File: src/rtl/instruction_decode_stage_pkg.sv
// Shared RV32I definitions for the decode stage: register width, opcodes, funct7 values,
// immediate formats and the decoded instruction layout.
package common;

    localparam int REGISTER_WIDTH = 32;

    localparam logic [6:0] OPCODE_ARITH     = 7'b0110011;
    localparam logic [6:0] OPCODE_ARITH_IMM = 7'b0010011;
    localparam logic [6:0] OPCODE_LUI       = 7'b0110111;
    localparam logic [6:0] OPCODE_AUIPC     = 7'b0010111;
    localparam logic [6:0] OPCODE_JAL       = 7'b1101111;
    localparam logic [6:0] OPCODE_JALR      = 7'b1100111;
    localparam logic [6:0] OPCODE_BRANCH    = 7'b1100011;
    localparam logic [6:0] OPCODE_LOAD      = 7'b0000011;
    localparam logic [6:0] OPCODE_STORE     = 7'b0100011;
    localparam logic [6:0] OPCODE_SYSTEM    = 7'b1110011;

    localparam logic [6:0] FUNCT7_BASE = 7'b0000000;
    localparam logic [6:0] FUNCT7_ALT  = 7'b0100000;

    localparam logic [2:0] FUNCT3_ADD_SUB = 3'b000;
    localparam logic [2:0] FUNCT3_SLL     = 3'b001;
    localparam logic [2:0] FUNCT3_SRL_SRA = 3'b101;

    typedef enum logic [2:0] {
        IMM_I,
        IMM_S,
        IMM_B,
        IMM_U,
        IMM_J,
        IMM_NONE
    } imm_type_t;

    // Field view of a raw word; fields not used by a format are simply carried along.
    typedef struct packed {
        logic [6:0] funct7;
        logic [4:0] rs2;
        logic [4:0] rs1;
        logic [2:0] funct3;
        logic [4:0] rd;
        logic [6:0] opcode;
    } instruction_t;

endpackage

File: src/rtl/instruction_decode_stage_if.sv
// Fetch-side and execute-side handshake bundle of the decode stage.
interface instruction_decode_stage_if #(
    parameter int INSTR_WIDTH = 32
);
    import common::*;

    logic                      in_valid;
    logic                      in_ready;
    logic [INSTR_WIDTH-1:0]    in_instruction;
    logic [REGISTER_WIDTH-1:0] in_pc;
    logic                      flush;
    logic                      out_valid;
    logic                      out_ready;
    instruction_t              out_decoded;
    logic [REGISTER_WIDTH-1:0] out_pc;
    logic [REGISTER_WIDTH-1:0] out_imm;
    logic                      out_illegal;

    modport master (
        output in_valid, in_instruction, in_pc, flush, out_ready,
        input  in_ready, out_valid, out_decoded, out_pc, out_imm, out_illegal
    );

    modport slave (
        input  in_valid, in_instruction, in_pc, flush, out_ready,
        output in_ready, out_valid, out_decoded, out_pc, out_imm, out_illegal
    );

endinterface

File: src/rtl/instruction_decode_stage_immediate_generator.sv
// Combinational RV32I immediate extraction for the I/S/B/U/J formats; IMM_NONE yields zero.
module immediate_generator
    import common::*;
#(
    parameter int INSTR_WIDTH = 32
) (
    input  logic [INSTR_WIDTH-1:0]    instruction,
    input  imm_type_t                 imm_type,
    output logic [REGISTER_WIDTH-1:0] imm
);

    logic unused_opcode_bits;
    assign unused_opcode_bits = ^instruction[6:0];

    always_comb begin
        imm = '0;
        case (imm_type)
            IMM_I: imm = {{(REGISTER_WIDTH-11){instruction[31]}}, instruction[30:20]};
            IMM_S: imm = {{(REGISTER_WIDTH-11){instruction[31]}}, instruction[30:25], instruction[11:7]};
            IMM_B: imm = {{(REGISTER_WIDTH-12){instruction[31]}}, instruction[7], instruction[30:25],
                          instruction[11:8], 1'b0};
            IMM_U: imm = {instruction[31:12], 12'b0};
            IMM_J: imm = {{(REGISTER_WIDTH-20){instruction[31]}}, instruction[19:12], instruction[20],
                          instruction[30:21], 1'b0};
            default: imm = '0;
        endcase
    end

endmodule

File: src/rtl/instruction_decode_stage.sv
// RV32I decode stage: registered decoded fields, immediate and illegal flag behind valid/ready.
// Define DECODE_SKID_BUFFER_EN for a one-entry input skid register (no out_ready -> in_ready path).
module instruction_decode_stage
    import common::*;
#(
    parameter int INSTR_WIDTH = 32
) (
    input  logic                      clk,
    input  logic                      rst_n,
    instruction_decode_stage_if.slave bus
);

    logic                      load_out;
    logic                      accept;
    logic                      load_new;
    logic [INSTR_WIDTH-1:0]    dec_word;
    logic [REGISTER_WIDTH-1:0] dec_pc;
    logic [REGISTER_WIDTH-1:0] dec_imm;
    imm_type_t                 dec_type;
    logic                      dec_illegal;
    logic [6:0]                opcode;
    logic [2:0]                funct3;
    logic [6:0]                funct7;

    logic                      out_valid_q;
    instruction_t              out_decoded_q;
    logic [REGISTER_WIDTH-1:0] out_pc_q;
    logic [REGISTER_WIDTH-1:0] out_imm_q;
    logic                      out_illegal_q;

    assign load_out = !out_valid_q || bus.out_ready;
    assign accept   = bus.in_valid && bus.in_ready;

`ifdef DECODE_SKID_BUFFER_EN
    logic                      skid_empty;
    logic [INSTR_WIDTH-1:0]    skid_word;
    logic [REGISTER_WIDTH-1:0] skid_pc;

    // A word accepted while the output stalls parks here; in_ready is this flop alone.
    always_ff @(posedge clk or negedge rst_n) begin
        if (!rst_n) begin
            skid_empty <= 1'b1;
            skid_word  <= '0;
            skid_pc    <= '0;
        end else if (bus.flush) begin
            skid_empty <= 1'b1;
        end else if (accept && !load_out) begin
            skid_empty <= 1'b0;
            skid_word  <= bus.in_instruction;
            skid_pc    <= bus.in_pc;
        end else if (load_out) begin
            skid_empty <= 1'b1;
        end
    end

    assign bus.in_ready = skid_empty;
    assign dec_word     = skid_empty ? bus.in_instruction : skid_word;
    assign dec_pc       = skid_empty ? bus.in_pc : skid_pc;
    assign load_new     = !skid_empty || accept;
`else
    assign bus.in_ready = load_out;
    assign dec_word     = bus.in_instruction;
    assign dec_pc       = bus.in_pc;
    assign load_new     = accept;
`endif

    assign opcode = dec_word[6:0];
    assign funct3 = dec_word[14:12];
    assign funct7 = dec_word[31:25];

    always_comb begin
        dec_illegal = 1'b0;
        dec_type    = IMM_NONE;
        case (opcode)
            OPCODE_LUI, OPCODE_AUIPC:  dec_type = IMM_U;
            OPCODE_JAL:                dec_type = IMM_J;
            OPCODE_JALR, OPCODE_LOAD:  dec_type = IMM_I;
            OPCODE_BRANCH:             dec_type = IMM_B;
            OPCODE_STORE:              dec_type = IMM_S;
            OPCODE_SYSTEM:             dec_type = IMM_NONE;
            OPCODE_ARITH_IMM: begin
                dec_type = IMM_I;
                if (funct3 == FUNCT3_SLL && funct7 != FUNCT7_BASE)
                    dec_illegal = 1'b1;
                if (funct3 == FUNCT3_SRL_SRA && funct7 != FUNCT7_BASE && funct7 != FUNCT7_ALT)
                    dec_illegal = 1'b1;
            end
            OPCODE_ARITH: begin
                // The alternate funct7 only exists for SUB and SRA.
                if (funct7 == FUNCT7_ALT) begin
                    if (funct3 != FUNCT3_ADD_SUB && funct3 != FUNCT3_SRL_SRA)
                        dec_illegal = 1'b1;
                end else if (funct7 != FUNCT7_BASE) begin
                    dec_illegal = 1'b1;
                end
            end
            default: dec_illegal = 1'b1;
        endcase
        if (dec_word[1:0] != 2'b11)
            dec_illegal = 1'b1;
        if (dec_illegal)
            dec_type = IMM_NONE;
    end

    immediate_generator #(
        .INSTR_WIDTH (INSTR_WIDTH)
    ) u_imm_gen (
        .instruction (dec_word),
        .imm_type    (dec_type),
        .imm         (dec_imm)
    );

    always_ff @(posedge clk or negedge rst_n) begin
        if (!rst_n) begin
            out_valid_q   <= 1'b0;
            out_decoded_q <= '0;
            out_pc_q      <= '0;
            out_imm_q     <= '0;
            out_illegal_q <= 1'b0;
        end else if (bus.flush) begin
            out_valid_q <= 1'b0;
        end else if (load_out) begin
            out_valid_q <= load_new;
            if (load_new) begin
                out_decoded_q <= instruction_t'(dec_word);
                out_pc_q      <= dec_pc;
                out_imm_q     <= dec_imm;
                out_illegal_q <= dec_illegal;
            end
        end
    end

    assign bus.out_valid   = out_valid_q;
    assign bus.out_decoded = out_decoded_q;
    assign bus.out_pc      = out_pc_q;
    assign bus.out_imm     = out_imm_q;
    assign bus.out_illegal = out_illegal_q;

endmodule

File: src/flat_wrapper.sv
// flat-port wrapper written by rule: the top's interface ports become plain ports
module instruction_decode_stage_flat import common::*;
#(
    parameter int INSTR_WIDTH = 32
)
  (clk, rst_n, bus_in_valid, bus_in_instruction, bus_in_pc, bus_flush, bus_out_ready, bus_in_ready, bus_out_valid, bus_out_decoded, bus_out_pc, bus_out_imm, bus_out_illegal);
  instruction_decode_stage_if #(.INSTR_WIDTH(INSTR_WIDTH)) bus_i ();
  input  logic clk;
  input  logic rst_n;
  input wire logic [$bits(bus_i.in_valid)-1:0] bus_in_valid;
  input wire logic [$bits(bus_i.in_instruction)-1:0] bus_in_instruction;
  input wire logic [$bits(bus_i.in_pc)-1:0] bus_in_pc;
  input wire logic [$bits(bus_i.flush)-1:0] bus_flush;
  input wire logic [$bits(bus_i.out_ready)-1:0] bus_out_ready;
  output wire logic [$bits(bus_i.in_ready)-1:0] bus_in_ready;
  output wire logic [$bits(bus_i.out_valid)-1:0] bus_out_valid;
  output wire logic [$bits(bus_i.out_decoded)-1:0] bus_out_decoded;
  output wire logic [$bits(bus_i.out_pc)-1:0] bus_out_pc;
  output wire logic [$bits(bus_i.out_imm)-1:0] bus_out_imm;
  output wire logic [$bits(bus_i.out_illegal)-1:0] bus_out_illegal;
  assign bus_i.in_valid = bus_in_valid;
  assign bus_i.in_instruction = bus_in_instruction;
  assign bus_i.in_pc = bus_in_pc;
  assign bus_i.flush = bus_flush;
  assign bus_i.out_ready = bus_out_ready;
  assign bus_in_ready = bus_i.in_ready;
  assign bus_out_valid = bus_i.out_valid;
  assign bus_out_decoded = bus_i.out_decoded;
  assign bus_out_pc = bus_i.out_pc;
  assign bus_out_imm = bus_i.out_imm;
  assign bus_out_illegal = bus_i.out_illegal;
  instruction_decode_stage #(.INSTR_WIDTH(INSTR_WIDTH)) u_core (.clk(clk), .rst_n(rst_n), .bus(bus_i));
endmodule
File: config.mk
export PLATFORM = ihp-sg13g2
export DESIGN_NAME = instruction_decode_stage_flat
export DESIGN_NICKNAME = d
export VERILOG_FILES = /design/src/rtl/instruction_decode_stage_pkg.sv /design/src/rtl/instruction_decode_stage_if.sv /design/src/rtl/instruction_decode_stage_immediate_generator.sv /design/src/rtl/instruction_decode_stage.sv /design/src/flat_wrapper.sv
export SDC_FILE = /design/constraint.sdc
export NUM_CORES = 1
export LEC_CHECK = 0
export ABC_AREA = 1
export BUFFER_PORTS_ARGS = -buffer_cell sg13g2_buf_2
export CAP_MARGIN = 20
export CORE_MARGIN = 17
export CORE_UTILIZATION = 35
export CTS_CLUSTER_DIAMETER = 30
export DETAILED_ROUTE_END_ITERATION = 6
export GPL_TIMING_DRIVEN = 0
export PLACE_DENSITY = 0.64
export SYNTH_ARGS = -nofsm -noshare
export SYNTH_HDL_FRONTEND = slang
export SYNTH_SLANG_ARGS = --single-unit
export TNS_END_PERCENT = 100
File: constraint.sdc
create_clock -name clk -period 0.85 [get_ports clk]
set_input_delay 0.0425 -clock clk [delete_from_list [all_inputs] [get_ports clk]]
set_output_delay 0.0425 -clock clk [all_outputs]
set_load 0.05 [all_outputs]
**Word level (Yosys, flattened, before mapping)**

Cells that the tools add are included.

- Bits in registers: 98
- Input bits: 69
- Output and inout port bits: 99
- Word-level logic and storage cells: 58

- Eq/ne operators: 20
- Multiplexer cells: 12
- Bitwise logic cells: 1
- Reductions and logical operators: 15

Operators by type and width:

| operator | number |
|---|---|
| 32-bit case mux with 5 select lines | 1 |
| 7-bit by 6-bit equality test with 1-bit output (second input constant) | 4 |
| 7-bit equality test (second input constant) | 4 |
| 3-bit case mux with 5 select lines | 1 |
| 7-bit by 5-bit equality test with 1-bit output (second input constant) | 2 |
| 1-bit 2-to-1 mux | 8 |
| 8-bit OR reduction | 1 |
| 7-bit by 2-bit equality test with 1-bit output (second input constant) | 1 |
| 7-bit by 6-bit inequality test with 1-bit output (second input constant) | 1 |
| 7-bit nonzero test | 1 |
| 3-bit by 1-bit equality test with 1-bit output (second input constant) | 2 |
| 3-bit by 2-bit equality test with 1-bit output (second input constant) | 2 |
| 3-bit equality test (second input constant) | 2 |
| 1-bit logical AND | 5 |
| 3-bit zero test | 1 |
| 3-bit 2-to-1 mux | 1 |
| 3-bit inequality test (second input constant) | 1 |
| 1-bit case mux with 3 select lines | 1 |
| 3-bit AND reduction | 1 |
| 3-bit nonzero test | 1 |
| 3-bit OR reduction | 1 |
| 2-bit inequality test (second input constant) | 1 |
| 2-bit nonzero test | 1 |
| 2-bit OR reduction | 1 |
| other kinds (3) | 3 |

**Logic depth before layout (Yosys ltp)**

- Depth after elaboration: 9
- Mapped depth: 10
- Depth with buffers taken out: 9

**Cells and area by module**

Synthesis repeated with hierarchy kept, for this count alone.

- Cell total of the unflattened synthesis: 354
- Area, all modules: 8108.6 µm²

Modules (own cells, without submodules):

| module | times used | cells each | area an instance (µm²) | sequential area each (µm²) |
|---|---|---|---|---|
| instruction_decode_stage | 1 | 271 | 7453.6 | 4800.9 |
| immediate_generator | 1 | 83 | 655.0 | 0.0 |

**Worst setup path after synthesis**

Ideal clock, no wire load.

- Kind: reg2reg
- Start: register u_core.out_valid_q, in the netlist u_core.bus.out_valid
- End: register u_core.out_decoded_q (netlist bit u_core.bus.out_decoded[1])
- Library setup time: 124 ps
- Arrival: 1336 ps
- Data required time: 726 ps
- Path slack: -611 ps
- Stages on the path, launching flop included: 6
- Buffers on the path: 2
- Period minus slack after synthesis: 1461 ps
- Cell sequence: dfrbpq_1 -> nand2b_1 -> nand2_2 -> buf_4 -> buf_2 -> mux2_2

- Longest elaborated chain between the ends: 4

RTL lines:

| item | line | text |
|---|---|---|
| from (decl) | instruction_decode_stage.sv:25 | `logic out_valid_q;` |
| from (signal assigned) | instruction_decode_stage.sv:123 | `out_valid_q <= load_new;` |
| 1-bit zero test (*) | instruction_decode_stage.sv:31 | `assign load_out = !out_valid_q \|\| bus.out_ready;` |
| 1-bit logical OR (*) | instruction_decode_stage.sv:31 |  |
| via bus_in_ready | flat_wrapper.sv:15 | `output wire logic [$bits(bus_i.in_ready)-1:0] bus_in_ready;` |
| 1-bit logical AND | instruction_decode_stage.sv:32 | `assign accept = bus.in_valid && bus.in_ready;` |
| 3-bit AND reduction (no source line) (*) | n/a |  |
| to (signal assigned) | instruction_decode_stage.sv:125 | `out_decoded_q <= instruction_t'(dec_word);` |
| to (decl) | instruction_decode_stage.sv:26 | `instruction_t out_decoded_q;` |

The timed path passes the listed nets; every way through them passes the cells marked *.
A chain may end at the register's enable or synchronous reset.

**Worst setup path in the final report**

- Start: register u_core.out_valid_q, in the netlist u_core.bus.out_valid
- End: register u_core.out_pc_q[21], in the netlist u_core.bus.out_pc[21]

- Longest elaborated chain between the ends: 4

RTL lines:

| item | line | text |
|---|---|---|
| 1-bit zero test (*) | instruction_decode_stage.sv:31 |  |
| 1-bit logical OR (*) | instruction_decode_stage.sv:31 |  |
| 1-bit logical AND | instruction_decode_stage.sv:32 |  |
| 3-bit AND reduction (no source line) (*) | n/a |  |
| to (signal assigned) | instruction_decode_stage.sv:126 | `out_pc_q <= dec_pc;` |
| to (decl) | instruction_decode_stage.sv:27 | `logic [REGISTER_WIDTH-1:0] out_pc_q;` |

Mark *: on every way between the ends. The rest lies on a longest branch, timed or not.

==> reports/results.txt <==
Total Routing Usage GR: 8.53%
max-cap viol count: 0
# setup viols final: 94
Req. time, crit path: 1.03 ns
Die Height: 183 µm
RePlAce Congestion: 0.527
Hold Vio Cnt, Final: 0
maximum clock path buffer count: 2
Netlist cell types: 24
Critical Path Most Common Cell: buf_8
core footprint: 21400 µm²
Clock Latency Late Sink: 0.30 ns
Root Driver: buf_8
crit-path max FO: 8
Mapped Area: 7790 µm²
Worst Hold End: u_core.bus.out_decoded[12]$_DFFE_PN0P_
class of the worst hold path: in2reg
initial antenna violation count: 0
Yosys warnings: 1
I/O Pins: 168
DP Worst Slack: -0.785 ns
number of CTS-inserted buffers: 17
commonest non-fill, non-tap cells in the layout: buf_2 (172), dfrbpq_1 (97), nand2_1 (73)
Layout Nets: 783
commonest non-fill, non-tap cell in the layout: buf_2
period utilization: 116%
Worst Min Path Start: bus_in_instruction[12]
Fin Clk Skew: 0.00312 ns
peak supply drop: 54.4 mV
1st-pass router iterations: 4
H-Tree Level Count: 4
Buffers & Inverters on Critical Path: 5
Period minus WS final: 0.988 ns
failing checks: max-fanout violations, negative setup slack
Critical R2R Capture: u_core.bus.out_pc[21]$_DFFE_PN0P_
CTS tree: built
R2R cell count: 8
share of cells above drive strength 1: 39.1%
P_leak: 679 nW
status: finished with violations
Worst-Margin Slew: 0.243 ns
First DRT Iteration DRCs: 200
final core utilization: 59.0%
# rows: 38
clock sinks: 98
pins over their fanout limit: 1
RSZ-0062 raised after global routing: true
Die Wd: 183 µm
largest net degree at the start of global routing: 17
worst rel slew slack: 90.3%
Cell Pwr Density: 1120 nW/µm²
routed len/inst: 29.3 µm
Final WS setup: -0.138 ns
post-synthesis sequential area ratio: 61.6%
Vias/cell: 5.31
Mapped Cells: 412
drt total wl: 21300 µm
n_taps: 0
synthesis-stage register bit count: 98
reg2reg start: u_core.bus.out_valid$_DFFE_PN0P_
arrival time of the worst setup path: 1.17 ns
R2R Setup Slk: -0.14 ns
Crit path max-delay family: buffers and inverters
worst-path cell chain: nand2b_1 -> nand2_2 -> buf_8 -> buf_8 -> buf_16 -> buf_8 -> buf_16 -> mux2_1
syn_area_per_cell: 18.9 µm²
Via Count: 3862
Slew Viols, Final: 0
Hold Path Stages: 4
Mapped Nets: 481
setup_tns: -8.38 ns
global-route wire length before repair: 31400 µm
vias in the first global route: 4187
crit path launch type: flip-flop
Area Growth Syn to Fin: 61.8%
Initial Util: 36.5%
Max Clk Rate: 1.01 GHz
DPL Wire Length: 15800 µm
PortBufs: 167
CP max-delay cell: dfrbpq_2
clock transition at the registers of the reported paths: 0.03 ns
CP peak stage delay: 0.19 ns
ant diodes: 0
residual DRC count: 0
grt total ovfl: 0
nature of the critical path endpoint: flip-flop
Critical Path Stages: 8
antenna-violating nets left: 0
die area: 33600 µm²
Worst Path Class, Setup: reg2reg
## final cells by class
| class | instances | area, µm² |
|---|---|---|
| Fill cell | 1080 | 8760 |
| Sequential cell | 98 | 4800 |
| Timing Repair Buffer | 283 | 3540 |
| Multi-Input combinational cell | 261 | 2750 |
| Clock buffer | 18 | 757 |
| Buffer | 17 | 479 |
| Inverter | 36 | 210 |
| Clock inverter | 14 | 76.2 |
## per-stage QoR
| step | power [mW] | hold WS [ns] | std cells | area [µm²] |
|---|---|---|---|---|
| 2_1_floorplan | 8.63 | 0.0952 | 412 | 7930 |
| 3_5_place_dp | 9.48 | 0.164 | 613 | 9690 |
| 6_report | 14.2 | 0.0224 | 727 | 12600 |
| 3_3_place_gp | 9.42 | 0.161 | 579 | 9440 |
| 5_1_grt | 14.6 | 0.0148 | 727 | 12600 |
| 4_1_cts | 14.2 | 0.00272 | 721 | 12400 |
## sequential cells by signal, indices dropped and copies added (netlist names)
register / count
u_core.bus.out_decoded: 32
u_core.bus.out_illegal: 1
u_core.bus.out_pc: 32
u_core.bus.out_imm: 32
u_core.bus.out_valid: 1
## worst reg2reg max path: cells and delay by family, from the launching register on
family / cells / stage delay (ns)
buffers and inverters: 5 / 0.39
flip-flops: 1 / 0.19
multiplexers: 1 / 0.16
AND/OR/NAND/NOR: 2 / 0.13
## cell usage after synthesis, drive strengths merged
master / n / share of area [%]
a21o: 18 / 2.9
a21oi: 8 / 0.93
a22oi: 13 / 1.8
and2: 3 / 0.35
buf: 17 / 2.6
dfrbpq: 98 / 62
inv: 36 / 2.5
mux2: 35 / 8.2
nand2: 97 / 9.4
nand2b: 17 / 2.0
nand3: 5 / 0.58
nor2: 26 / 2.5
nor2b: 23 / 2.7
nor3: 4 / 0.56
o21ai: 11 / 1.3
xnor2: 1 / 0.19
## cell families (layout without fill, tap and decap cells)
kind of cell | Yosys count | count (layout) | synth area share (%)
mux | 35 | 35 | 8.17
compound gates | 50 | 50 | 6.96
buf+inv | 53 | 368 | 5.10
xor+xnor | 1 | 1 | 0.186
simple gates | 175 | 175 | 18.0
flops | 98 | 98 | 61.6
## metal layers
metal / share of wire [%] / wire length [µm] / up-vias / global-route usage (%)
Metal4: 1.1 / 241 / 0 / 0
Metal5: 0 / 0 / - / 0
Metal1: - / - / 2029 / -
Metal2: 55 / 11800 / 1783 / 21.6
Metal3: 44 / 9330 / 50 / 13.5
## worst max path at each step
stage	start	endpoint	slack [ns]
5_1_grt	u_core.bus.out_valid$_DFFE_PN0P_	u_core.bus.out_imm[3]$_DFFE_PN0P_	-0.18
4_1_cts	u_core.bus.out_valid$_DFFE_PN0P_	u_core.bus.out_decoded[0]$_DFFE_PN0P_	-0.14
6_report	u_core.bus.out_valid$_DFFE_PN0P_	u_core.bus.out_pc[21]$_DFFE_PN0P_	-0.14
3_5_place_dp	u_core.bus.out_valid$_DFFE_PN0P_	u_core.bus.out_pc[26]$_DFFE_PN0P_	-0.78
3_3_place_gp	rst_n	u_core.bus.out_imm[18]$_DFFE_PN0P_	-0.65
2_1_floorplan	u_core.bus.out_valid$_DFFE_PN0P_	u_core.bus.out_imm[1]$_DFFE_PN0P_	-0.44
## repair_timing
| action | 4_1_cts | 5_1_grt |
|---|---|---|
| setup endpoints to repair | 97 | 98 |
| setup buffers | 16 | 6 |
| gates resized for setup | 99 | 25 |
| pin swaps | 22 | 4 |
| hold buffers | 62 | 0 |
| endpoints found under the hold margin | 65 | 0 |
## where the power goes
part	switching, mW	internal [mW]
Clock	1.44	2.88
Combinational	1.60	1.13
Sequential	0.188	6.92
No activity file was read; power rests on OpenSTA's default activity.
